File: config.mk
export PLATFORM = asap7
export DESIGN_NAME = feature_marker_writer_flat
export DESIGN_NICKNAME = d
export VERILOG_FILES = /design/src/rtl/feature_marker_writer_if.sv /design/src/rtl/feature_marker_writer.sv /design/src/flat_wrapper.sv
export SDC_FILE = /design/constraint.sdc
export NUM_CORES = 1
export LEC_CHECK = 0
export ABC_AREA = 1
export BUFFER_PORTS_ARGS = -buffer_cell BUFx4_ASAP7_75t_R
export CORE_MARGIN = 2.5
export CORE_UTILIZATION = 35
export CORNER = TC
export CTS_CLUSTER_SIZE = 24
export DETAILED_ROUTE_END_ITERATION = 10
export SYNTH_ARGS = -nofsm -noshare
export SYNTH_HDL_FRONTEND = slang
export SYNTH_SLANG_ARGS = --single-unit
File: constraint.sdc
# times in ps, capacitances in fF
create_clock -name i_clk_sys -period 670 [get_ports i_clk_sys]
set_input_delay 167.5 -clock i_clk_sys [delete_from_list [all_inputs] [get_ports i_clk_sys]]
set_output_delay 167.5 -clock i_clk_sys [all_outputs]
set_load 1 [all_outputs]
File: src/rtl/feature_marker_writer_if.sv
// Bundles the feature-in handshake, the {mask,addr,data} write port and the frame-done handshake.
// slave is the marker writer's view; master is the upstream/arbiter side.
interface feature_marker_writer_if;
    logic        buf_sel;
    logic [9:0]  feat_x;
    logic [9:0]  feat_y;
    logic        feat_last;
    logic        feat_valid;
    logic        feat_ready;
    logic [53:0] dout;
    logic        valid;
    logic        ready;
    logic        done;
    logic        done_ack;
    logic [15:0] feat_count;

    modport master (
        output buf_sel, feat_x, feat_y, feat_last, feat_valid, ready, done_ack,
        input  feat_ready, dout, valid, done, feat_count
    );

    modport slave (
        input  buf_sel, feat_x, feat_y, feat_last, feat_valid, ready, done_ack,
        output feat_ready, dout, valid, done, feat_count
    );
endinterface

File: src/rtl/feature_marker_writer.sv
// Draws a clipped plus-shaped marker into the overlay frame buffer as masked 32-bit word writes.
// Optional marker counter on feat_count is built only when FEATURE_MARKER_COUNT_EN is defined.
//
// state  | meaning
// IDLE   | waiting for a feature (feat_ready=1)
// LOAD   | range check, clip bounds, row base address
// HSEG   | horizontal arm, one write per 4-pixel word
// VSEG   | vertical arm, one write per row, centre row skipped
// FIN    | marker finished, count it, raise done on last feature
// DONE   | holding done until done_ack
module feature_marker_writer #(
    parameter int unsigned WIDTH       = 800,
    parameter int unsigned HEIGHT      = 600,
    parameter int unsigned MARK_R      = 2,
    parameter logic [7:0]  COLOR       = 8'hFF,
    parameter int unsigned FRAME_WORDS = 120000
) (
    input logic                    i_clk_sys,
    input logic                    i_rst_b,
    feature_marker_writer_if.slave bus
);
    localparam logic [17:0] WPR = 18'(WIDTH / 4);
    localparam logic [17:0] FB1 = 18'(FRAME_WORDS);
    localparam logic [9:0]  RAD = 10'(MARK_R);

    typedef enum logic [2:0] {S_IDLE, S_LOAD, S_HSEG, S_VSEG, S_FIN, S_DONE} state_t;

    state_t      r_state, w_next;
    logic [9:0]  r_x, r_y, r_xl, r_xh, r_vrow, r_vcnt;
    logic        r_last, r_buf, r_drawn, r_done, r_feat_ready, r_vnone;
    logic [7:0]  r_hw, r_hcnt;
    logic [17:0] r_row_base, r_vaddr;

    logic        w_in_range, w_valid, w_xfer;
    logic [9:0]  w_xl, w_xh, w_yl, w_yh, w_yoff, w_vrows, w_pix;
    logic [10:0] w_xsum, w_ysum;
    logic [17:0] w_base, w_row_base, w_xw, w_vback, w_addr;
    logic [3:0]  w_hmask, w_mask;

    // Constant-coefficient multiply by words-per-row, reduced to shifts and adds.
    function automatic logic [17:0] f_rows(input logic [9:0] rows);
        logic [17:0] acc;
        acc = '0;
        for (int b = 0; b < 18; b++)
            if (WPR[b]) acc = acc + ({8'd0, rows} << b);
        return acc;
    endfunction

    assign w_in_range = ({1'b0, r_x} < 11'(WIDTH)) && ({1'b0, r_y} < 11'(HEIGHT));
    assign w_xsum     = {1'b0, r_x} + {1'b0, RAD};
    assign w_ysum     = {1'b0, r_y} + {1'b0, RAD};
    assign w_xl       = (r_x >= RAD) ? r_x - RAD : '0;
    assign w_yl       = (r_y >= RAD) ? r_y - RAD : '0;
    assign w_xh       = (w_xsum > 11'(WIDTH - 1))  ? 10'(WIDTH - 1)  : w_xsum[9:0];
    assign w_yh       = (w_ysum > 11'(HEIGHT - 1)) ? 10'(HEIGHT - 1) : w_ysum[9:0];
    assign w_yoff     = r_y - w_yl;
    assign w_vrows    = w_yh - w_yl;
    assign w_base     = r_buf ? FB1 : 18'd0;
    assign w_row_base = w_base + f_rows(r_y);
    assign w_xw       = {10'd0, r_x[9:2]};
    // The arm is at most 3 rows long, so stepping back to the top row needs only these constants.
    assign w_vback    = (w_yoff == 10'd1) ? WPR :
                        (w_yoff == 10'd2) ? (WPR << 1) : (WPR + (WPR << 1));

    always_comb begin
        w_hmask = '0;
        w_pix   = '0;
        for (int i = 0; i < 4; i++) begin
            w_pix      = {r_hw, 2'(i)};
            w_hmask[i] = (w_pix >= r_xl) && (w_pix <= r_xh);
        end
    end

    always_ff @(posedge i_clk_sys or negedge i_rst_b) begin
        if (!i_rst_b) r_state <= S_IDLE;
        else          r_state <= w_next;
    end

    always_comb begin
        w_next = r_state;
        case (r_state)
            S_IDLE: if (bus.feat_valid && r_feat_ready) w_next = S_LOAD;
            S_LOAD: w_next = w_in_range ? S_HSEG : S_FIN;
            S_HSEG: if (w_xfer && r_hcnt == 8'd0) w_next = r_vnone ? S_FIN : S_VSEG;
            S_VSEG: if (w_xfer && r_vcnt == 10'd0) w_next = S_FIN;
            S_FIN:  w_next = r_last ? S_DONE : S_IDLE;
            S_DONE: if (bus.done_ack) w_next = S_IDLE;
            default: w_next = S_IDLE;
        endcase
    end

    always_comb begin
        w_valid = 1'b0;
        w_mask  = '0;
        w_addr  = '0;
        case (r_state)
            S_HSEG: begin
                w_valid = 1'b1;
                w_mask  = w_hmask;
                w_addr  = r_row_base + {10'd0, r_hw};
            end
            S_VSEG: begin
                w_valid = 1'b1;
                w_mask  = 4'b0001 << r_x[1:0];
                w_addr  = r_vaddr;
            end
            default: ;
        endcase
    end

    assign w_xfer         = w_valid & bus.ready;
    assign bus.valid      = w_valid;
    assign bus.dout       = w_valid ? {w_mask, w_addr, {4{COLOR}}} : '0;
    assign bus.feat_ready = r_feat_ready;
    assign bus.done       = r_done;

    always_ff @(posedge i_clk_sys or negedge i_rst_b) begin
        if (!i_rst_b) begin
            r_x <= '0; r_y <= '0; r_last <= 1'b0; r_buf <= 1'b0;
            r_xl <= '0; r_xh <= '0; r_hw <= '0; r_hcnt <= '0;
            r_row_base <= '0; r_vaddr <= '0; r_vrow <= '0; r_vcnt <= '0;
            r_vnone <= 1'b0; r_drawn <= 1'b0; r_done <= 1'b0; r_feat_ready <= 1'b0;
        end else begin
            r_feat_ready <= (w_next == S_IDLE);
            case (r_state)
                S_IDLE: if (bus.feat_valid && r_feat_ready) begin
                    r_x    <= bus.feat_x;
                    r_y    <= bus.feat_y;
                    r_last <= bus.feat_last;
                    r_buf  <= bus.buf_sel;
                end
                S_LOAD: begin
                    r_drawn    <= w_in_range;
                    r_xl       <= w_xl;
                    r_xh       <= w_xh;
                    r_hw       <= w_xl[9:2];
                    r_hcnt     <= w_xh[9:2] - w_xl[9:2];
                    r_row_base <= w_row_base;
                    r_vnone    <= (w_vrows == 10'd0);
                    r_vcnt     <= w_vrows - 10'd1;
                    // Top row coincides with the centre only when y is on row 0 of the frame.
                    if (w_yl == r_y) begin
                        r_vrow  <= r_y + 10'd1;
                        r_vaddr <= w_row_base + w_xw + WPR;
                    end else begin
                        r_vrow  <= w_yl;
                        r_vaddr <= w_row_base + w_xw - w_vback;
                    end
                end
                S_HSEG: if (w_xfer && r_hcnt != 8'd0) begin
                    r_hw   <= r_hw + 8'd1;
                    r_hcnt <= r_hcnt - 8'd1;
                end
                S_VSEG: if (w_xfer && r_vcnt != 10'd0) begin
                    r_vcnt <= r_vcnt - 10'd1;
                    if (r_vrow + 10'd1 == r_y) begin
                        r_vrow  <= r_vrow + 10'd2;
                        r_vaddr <= r_vaddr + (WPR << 1);
                    end else begin
                        r_vrow  <= r_vrow + 10'd1;
                        r_vaddr <= r_vaddr + WPR;
                    end
                end
                S_FIN:  if (r_last) r_done <= 1'b1;
                S_DONE: if (bus.done_ack) r_done <= 1'b0;
                default: ;
            endcase
        end
    end

`ifdef FEATURE_MARKER_COUNT_EN
    logic [15:0] r_count;

    always_ff @(posedge i_clk_sys or negedge i_rst_b) begin
        if (!i_rst_b)
            r_count <= '0;
        else if (r_state == S_DONE && bus.done_ack)
            r_count <= '0;
        else if (r_state == S_FIN && r_drawn && r_count != 16'hFFFF)
            r_count <= r_count + 16'd1;
    end

    assign bus.feat_count = r_count;
`else
    assign bus.feat_count = '0;
`endif
endmodule

File: src/flat_wrapper.sv
// flat-port wrapper written by rule: the top's interface ports become plain ports
module feature_marker_writer_flat 
#(
    parameter int unsigned WIDTH       = 800,
    parameter int unsigned HEIGHT      = 600,
    parameter int unsigned MARK_R      = 2,
    parameter logic [7:0]  COLOR       = 8'hFF,
    parameter int unsigned FRAME_WORDS = 120000
)
  (i_clk_sys, i_rst_b, bus_buf_sel, bus_feat_x, bus_feat_y, bus_feat_last, bus_feat_valid, bus_ready, bus_done_ack, bus_feat_ready, bus_dout, bus_valid, bus_done, bus_feat_count);
  feature_marker_writer_if bus_i ();
  input logic i_clk_sys;
  input logic i_rst_b;
  input wire logic [$bits(bus_i.buf_sel)-1:0] bus_buf_sel;
  input wire logic [$bits(bus_i.feat_x)-1:0] bus_feat_x;
  input wire logic [$bits(bus_i.feat_y)-1:0] bus_feat_y;
  input wire logic [$bits(bus_i.feat_last)-1:0] bus_feat_last;
  input wire logic [$bits(bus_i.feat_valid)-1:0] bus_feat_valid;
  input wire logic [$bits(bus_i.ready)-1:0] bus_ready;
  input wire logic [$bits(bus_i.done_ack)-1:0] bus_done_ack;
  output wire logic [$bits(bus_i.feat_ready)-1:0] bus_feat_ready;
  output wire logic [$bits(bus_i.dout)-1:0] bus_dout;
  output wire logic [$bits(bus_i.valid)-1:0] bus_valid;
  output wire logic [$bits(bus_i.done)-1:0] bus_done;
  output wire logic [$bits(bus_i.feat_count)-1:0] bus_feat_count;
  assign bus_i.buf_sel = bus_buf_sel;
  assign bus_i.feat_x = bus_feat_x;
  assign bus_i.feat_y = bus_feat_y;
  assign bus_i.feat_last = bus_feat_last;
  assign bus_i.feat_valid = bus_feat_valid;
  assign bus_i.ready = bus_ready;
  assign bus_i.done_ack = bus_done_ack;
  assign bus_feat_ready = bus_i.feat_ready;
  assign bus_dout = bus_i.dout;
  assign bus_valid = bus_i.valid;
  assign bus_done = bus_i.done;
  assign bus_feat_count = bus_i.feat_count;
  feature_marker_writer #(.WIDTH(WIDTH), .HEIGHT(HEIGHT), .MARK_R(MARK_R), .COLOR(COLOR), .FRAME_WORDS(FRAME_WORDS)) u_core (.i_clk_sys(i_clk_sys), .i_rst_b(i_rst_b), .bus(bus_i));
endmodule
Yosys cells after proc, flatten, opt, wreduce, memory -nomap -nowiden --
Cells that the tools add are included.
Operators by class: add/subtract/negate cells 23, reduce and logical (&&, ||, !) cells 25, equal/unequal tests 13, $lt $le $gt $ge 14, muxes and demuxes 36, shift operators 1, bitwise logic cells 1
Operators by type and width (number):
- 2-to-1 mux 10 bit | 9
- 2-to-1 mux 18 bit | 4
- one-hot mux 18 bit (2 select lines) | 2
- 2-to-1 mux 54 bit | 1
- >= comparator 10 bit | 4
- <= comparator 10 bit | 4
- one-hot mux 10 bit (2 select lines) | 2
- adder 18 x 8 -> 18 bit | 2
- adder 18 x 8 -> 18 bit (second input constant) | 2
- one-hot mux 8 bit (2 select lines) | 2
- adder 10 x 2 -> 11 bit (second input constant) | 2
- greater-than comparator 11 x 10 -> 1 bit (second input constant) | 2
- 2-to-1 mux 3 bit | 7
- adder 10 x 1 -> 10 bit (second input constant) | 2
- equality test 10 bit | 2
- >= comparator 10 x 2 -> 1 bit (second input constant) | 2
- zero test 10 bit | 2
- less-than comparator 10 bit (second input constant) | 2
- subtractor 10 x 1 -> 10 bit (second input constant) | 2
- subtractor 10 bit | 2
- subtractor 10 x 2 -> 10 bit (second input constant) | 2
- adder 18 x 17 -> 18 bit | 1
- adder 18 bit | 1
- adder 18 x 9 -> 18 bit (second input constant) | 1
- 30 further kinds | 51
Word-level totals: input bits 27, logic and storage cells 129, output and inout port bits 73, register bits 120

Logic depth before layout (Yosys ltp) --
depth after elaboration 9, mapped depth 25

Worst setup path before layout --
Ideal clock, no wire load.
path kind register to register, start reg u_core.r_y[4], end reg u_core.r_vaddr[14], clock period less this slack 738.9 ps, stages on the path, launching flop included 22, required time 647.0 ps, data arrival time 715.8 ps, buffers on the path 2, path slack -68.9 ps, path through DFFASRHQNx1 > BUFx6f > BUFx4f > INVx1 > FAx1 > FAx1 > NAND2x1 > FAx1 > FAx1 > FAx1 > AND2x2 > OAI21x1 > INVx1 > AO21x1 > AOI21x1 > NOR2x1 > NAND2x1 > NOR2x1 > INVx1 > AND3x1 > OAI21x1 > AOI21x1
Between the ends: elaborated cells on any way between the ends 20
RTL lines:
- from (decl) | RTL line feature_marker_writer.sv:29 | logic [9:0] r_x, r_y, r_xl, r_xh, r_vrow, r_vcnt;
- from (signal assigned) | RTL line feature_marker_writer.sv:128 | r_y <= bus.feat_y;
- adder 13 x 16 -> 17 bit * | RTL line feature_marker_writer.sv:45 | if (WPR[b]) acc = acc + ({8'd0, rows} << b);
- adder 18 x 17 -> 18 bit * | RTL line feature_marker_writer.sv:45
- adder 18 bit * | RTL line feature_marker_writer.sv:59 | assign w_row_base = w_base + f_rows(r_y);
- named net u_core.w_row_base[10] | RTL line feature_marker_writer.sv:37 | logic [17:0] w_base, w_row_base, w_xw, w_vback, w_addr;
- adder 18 x 8 -> 18 bit * | RTL line feature_marker_writer.sv:144, feature_marker_writer.sv:147
- subtractor 18 bit or adder 18 x 8 -> 18 bit (tied branches) | RTL line feature_marker_writer.sv:147, feature_marker_writer.sv:144
- 2-to-1 mux 18 bit * | RTL line feature_marker_writer.sv:142 | if (w_yl == r_y) begin
- one-hot mux 18 bit (2 select lines) * | RTL line feature_marker_writer.sv:125 | case (r_state)
- to (signal assigned) | RTL line feature_marker_writer.sv:144 | r_vaddr <= w_row_base + w_xw + WPR;
- to (signal assigned) | RTL line feature_marker_writer.sv:147 | r_vaddr <= w_row_base + w_xw - w_vback;
- to (signal assigned) | RTL line feature_marker_writer.sv:158 | r_vaddr <= r_vaddr + (WPR << 1);
- to (decl) | RTL line feature_marker_writer.sv:32 | logic [17:0] r_row_base, r_vaddr;
The timed path passes the listed nets; every way through them passes the cells marked *. The select of a mux whose other input is x is not followed. A chain may end at the register's enable or synchronous reset.

Worst setup path in the final report --
start reg u_core.r_hw[3], end out bus_dout[49]
Between the ends: cells in the longest elaborated chain, start to end 3
RTL lines:
- from (decl) | RTL line feature_marker_writer.sv:31 | logic [7:0] r_hw, r_hcnt;
- from (signal assigned) | RTL line feature_marker_writer.sv:136 | r_hw <= w_xl[9:2];
- from (signal assigned) | RTL line feature_marker_writer.sv:151 | r_hw <= r_hw + 8'd1;
- adder 18 x 8 -> 18 bit | RTL line feature_marker_writer.sv:100 | w_addr = r_row_base + {10'd0, r_hw};
- one-hot mux 18 bit (2 select lines) | RTL line feature_marker_writer.sv:96 | case (r_state)
- 2-to-1 mux 54 bit | RTL line feature_marker_writer.sv:113 | assign bus.dout = w_valid ? {w_mask, w_addr, {4{COLOR}}} : '0;
- to (decl) | RTL line flat_wrapper.sv:22 | output wire logic [$bits(bus_i.dout)-1:0] bus_dout;
No other way between the ends.

==> results.py <==
metrics = {
    "timing": {
        "max-slew-margin-rel_pct": 27.0,
        "finalHoldViolations": 0,
        "finalHoldWorstSlack_ps": 57.0,
        "timing_max_transition_violations_final": 0,
        "timing.final.crit_share_pct": 107,
        "max_slew.worst_pin.slew_ps": 234,
        "post-route-worst-setup-slack_ps": -46.0,
        "setup_viol": 6,
        "unrepaired_setup_endpoints_after_global_routing": "yes",
        "achievable_clock_frequency_mhz": 1400,
        "layout_min_cycle_time_ps": 716,
        "final.setup_skew_ps": 7.62,
    },
    "placed_design": {
        "worst_setup_timing_slack_at_the_placement_stage_ps": -37.4,
        "finalWeightedCongestion": 0.566,
        "placedInstanceArea_um2": 183,
        "place.detailed.hpwl_um": 2940,
        "io_buffer_count": 83,
    },
    "drt": {
        "wire_length_per_cell_after_detailed_routing_um": 2.14,
        "initialDrtViolationCount": 232,
        "route.detailed.vias_per_inst": 6.94,
        "routed-via-count": 12248,
        "final_routed_wirelength_um": 3780,
        "ant_nets": 0,
        "remaining_drc_errors": 0,
        "firstDrtPassIters": 4,
    },
    "worst_setup_path": {
        "criticalPathCategory": "reg -> out",
        "critPathCaptureType": "output pin",
        "cp_data_arrival_time_ps": 548,
        "crit_path_max_incr_delay_ps": 60,
        "worstPathCellList": "OR2x2 -> FAx1 -> INVx1 -> FAx1 -> FAx1 -> INVx1 -> FAx1 -> NOR2x1 -> AND3x1 -> NAND2x1 -> NOR2x1 -> AND3x1 -> AND2x2 -> INVx2 -> OR3x1 -> AO32x1 -> BUFx4f",
        "startpoint_type": "register",
        "cp_slowest_cell": "DFFASRHQNx1_ASAP7_75t_R",
        "crit_path_max_fanout": 3,
        "required_ps": 502,
        "cp_common_cell": "FAx1_ASAP7_75t_R",
    },
    "grt": {
        "grt_pass1_wl_um": 5920,
        "globalRouteOverflowTotal": 0,
        "grt_pass1_vias": 11232,
        "largest_net_degree_at_the_start_of_global_routing": 76,
        "grt.total_usage_pct": 6.25,
    },
    "floorplan": {
        "die_h_um": 26.9,
        "floorplan.die_area_um2": 722,
        "num_rows": 80,
        "design.portCount": 100,
        "initial_utilization_pct": 35.6,
        "die-width_um": 26.9,
        "core_area_um2": 471,
    },
    "synth": {
        "synth-main-ff-cell": "DFFASRHQNx1_ASAP7_75t_R",
        "adder_cell_share_of_the_synthesized_area_pct": 2.84,
        "compound_cell_area_share_of_the_yosys_netlist_pct": 27.2,
        "syn_area_um2": 168,
        "synth_cells": 1393,
        "syn-mean-instance-area_um2": 0.120,
        "ys_ff_latch": 117,
        "simple_gate_share_of_the_synthesized_area_pct": 25.0,
        "yosysWarnings": 1,
        "synth_async_sr_flop_share_pct": 100,
        "synth_seq_area_share_pct": 26.5,
        "synthXorXnorAreaFrac_pct": 8.62,
        "synth.distinct_cells": 44,
        "dominant_combinational_cell_family_by_area_after_synthesis": "compound AO/OA/AOI/OAI gates",
    },
    "status": {
        "violations": "setup timing",
        "outcome": "finished, violations left",
    },
    "clocking": {
        "tritoncts": "done",
        "clk_pin_slew_ps": 12,
        "post_cts_hold_buffer_count": 0,
        "clock-root-buffer": "BUFx8_ASAP7_75t_R",
        "cts-root-to-sink-buffers": 2,
        "worst_skew_pair_later_pin_latency_ps": 82,
        "cts-buffers-inserted": 17,
        "htree_levels": 4,
        "cts_sinks": 117,
    },
    "final_layout": {
        "fraction_of_final_layout_cells_sized_beyond_drive_strength_1_pct": 28.6,
        "postLayoutCellArea_um2": 193,
        "layout.cells.most_common": "NOR2x1_ASAP7_75t_R",
        "final_net_count": 1642,
        "total_inserted_antenna_cells": 0,
        "layout.cells.most_common_list": "164 x NOR2x1_ASAP7_75t_R, 163 x INVx1_ASAP7_75t_R, 148 x AO21x1_ASAP7_75t_R, 117 x DFFASRHQNx1_ASAP7_75t_R, 117 x TIEHIx1_ASAP7_75t_R",
        "flow.area_growth_from_synthesis_pct": 14.9,
        "finish.utilization_pct": 40.9,
    },
    "flow_run": {
        "drv.max_cap_violation_count": 0,
    },
    "min_path": {
        "hold_path_class": "reg -> reg",
    },
}
[layout make-up]
class	count	area, um^2
Inverter	177	8.02
Clock buffer	21	6.07
Multi-Input combinational cell	989	107
Sequential cell	117	44.4
Fill cell	2396	279
Tap cell	160	4.67
Timing Repair Buffer	158	15.2
Clock inverter	11	1.68
Tie cell	133	5.82
[metal layers]
metal / GRT usage [%] / wire, um / up-vias
M1: - / - / 4769
M2: 14.8 / 1550 / 6831
M3: 12.3 / 1830 / 545
M4: 1.48 / 280 / 103
M5: 1.78 / 121 / 0
M6: 0 / 0 / 0
M7: 0 / 0 / -
[critical path: cells and delay by family (launching register included)]
kind                     cells  cell delay, ps
AND/OR/NAND/NOR              8             203
adder cells (fa/ha/maj)      4             106
buffers and inverters        4              67
flip-flops                   1              60
AO/OA/AOI/OAI                1              31
[through the flow]
stage / TNS [ps] / instances
2_1_floorplan: -170 / 1524
3_3_place_gp: -74.7 / 1722
3_5_place_dp: -133 / 1722
4_1_cts: -195 / 1764
5_1_grt: -344 / 1766
6_report: -103 / 1766
[sequential cells by signal, summed over array words and instances (netlist names), 3 cells and up]
register	count
u_core.r_y	10
u_core.r_xh	10
u_core.r_x	10
u_core.r_vaddr	18
u_core.r_row_base	15
u_core.r_hw	8
u_core.r_vrow	10
u_core.r_state	3
u_core.r_vcnt	10
u_core.r_xl	10
u_core.r_hcnt	8
[synthesized netlist by cell type, types with 27 or more instances]
cell type / n / area [um^2]
AO21x1_ASAP7_75t_R: 148 / 12.9
OA21x2_ASAP7_75t_R: 61 / 6.23
INVx1_ASAP7_75t_R: 171 / 7.48
AOI21x1_ASAP7_75t_R: 72 / 8.40
BUFx2_ASAP7_75t_R: 97 / 7.07
AND2x2_ASAP7_75t_R: 71 / 6.21
DFFASRHQNx1_ASAP7_75t_R: 117 / 44.4
OR3x1_ASAP7_75t_R: 27 / 2.36
OAI21x1_ASAP7_75t_R: 63 / 7.35
NAND2x1_ASAP7_75t_R: 97 / 8.49
AND3x1_ASAP7_75t_R: 42 / 3.67
XOR2x2_ASAP7_75t_R: 66 / 10.6
NOR2x1_ASAP7_75t_R: 165 / 14.4
[repair_timing]
action,4_1_cts,5_1_grt
setup buffers,10,2
pin swaps,30,22
resized for setup,10,1
setup endpoints to repair,11,13
gates cloned,0,0
[final timing paths]
check	from	end	slack, ps	cells past startpoint
max in group asynchronous	i_rst_b	u_core.r_row_base[13]$_DFFE_PN0P_	427	2
setup reg to reg	u_core.r_y[5]$_DFFE_PN0P_	u_core.r_vaddr[17]$_DFFE_PN0P_	-4	20
hold reg to reg	u_core.r_hcnt[6]$_DFFE_PN0P_	u_core.r_hcnt[6]$_DFFE_PN0P_	57	1
setup / recovery	u_core.r_hw[3]$_DFFE_PN0P_	bus_dout[49]	-46	17
min in group asynchronous	i_rst_b	u_core.r_xl[0]$_DFFE_PN0P_	104	1
hold / removal	u_core.r_hcnt[6]$_DFFE_PN0P_	u_core.r_hcnt[6]$_DFFE_PN0P_	57	1
[cell families (layout without fill, tap and decap cells)]
group	count (synthesis)	after routing
buffers and inverters	285	367
other	2	133
XOR/XNOR	90	90
AO/OA/AOI/OAI	422	422
adder cells (fa/ha/maj)	24	24
AND/OR/NAND/NOR	453	453
flip-flops	117	117
Power is not shown: default switching activity piles up to over one toggle a cycle in this logic, so the estimate is an artifact.
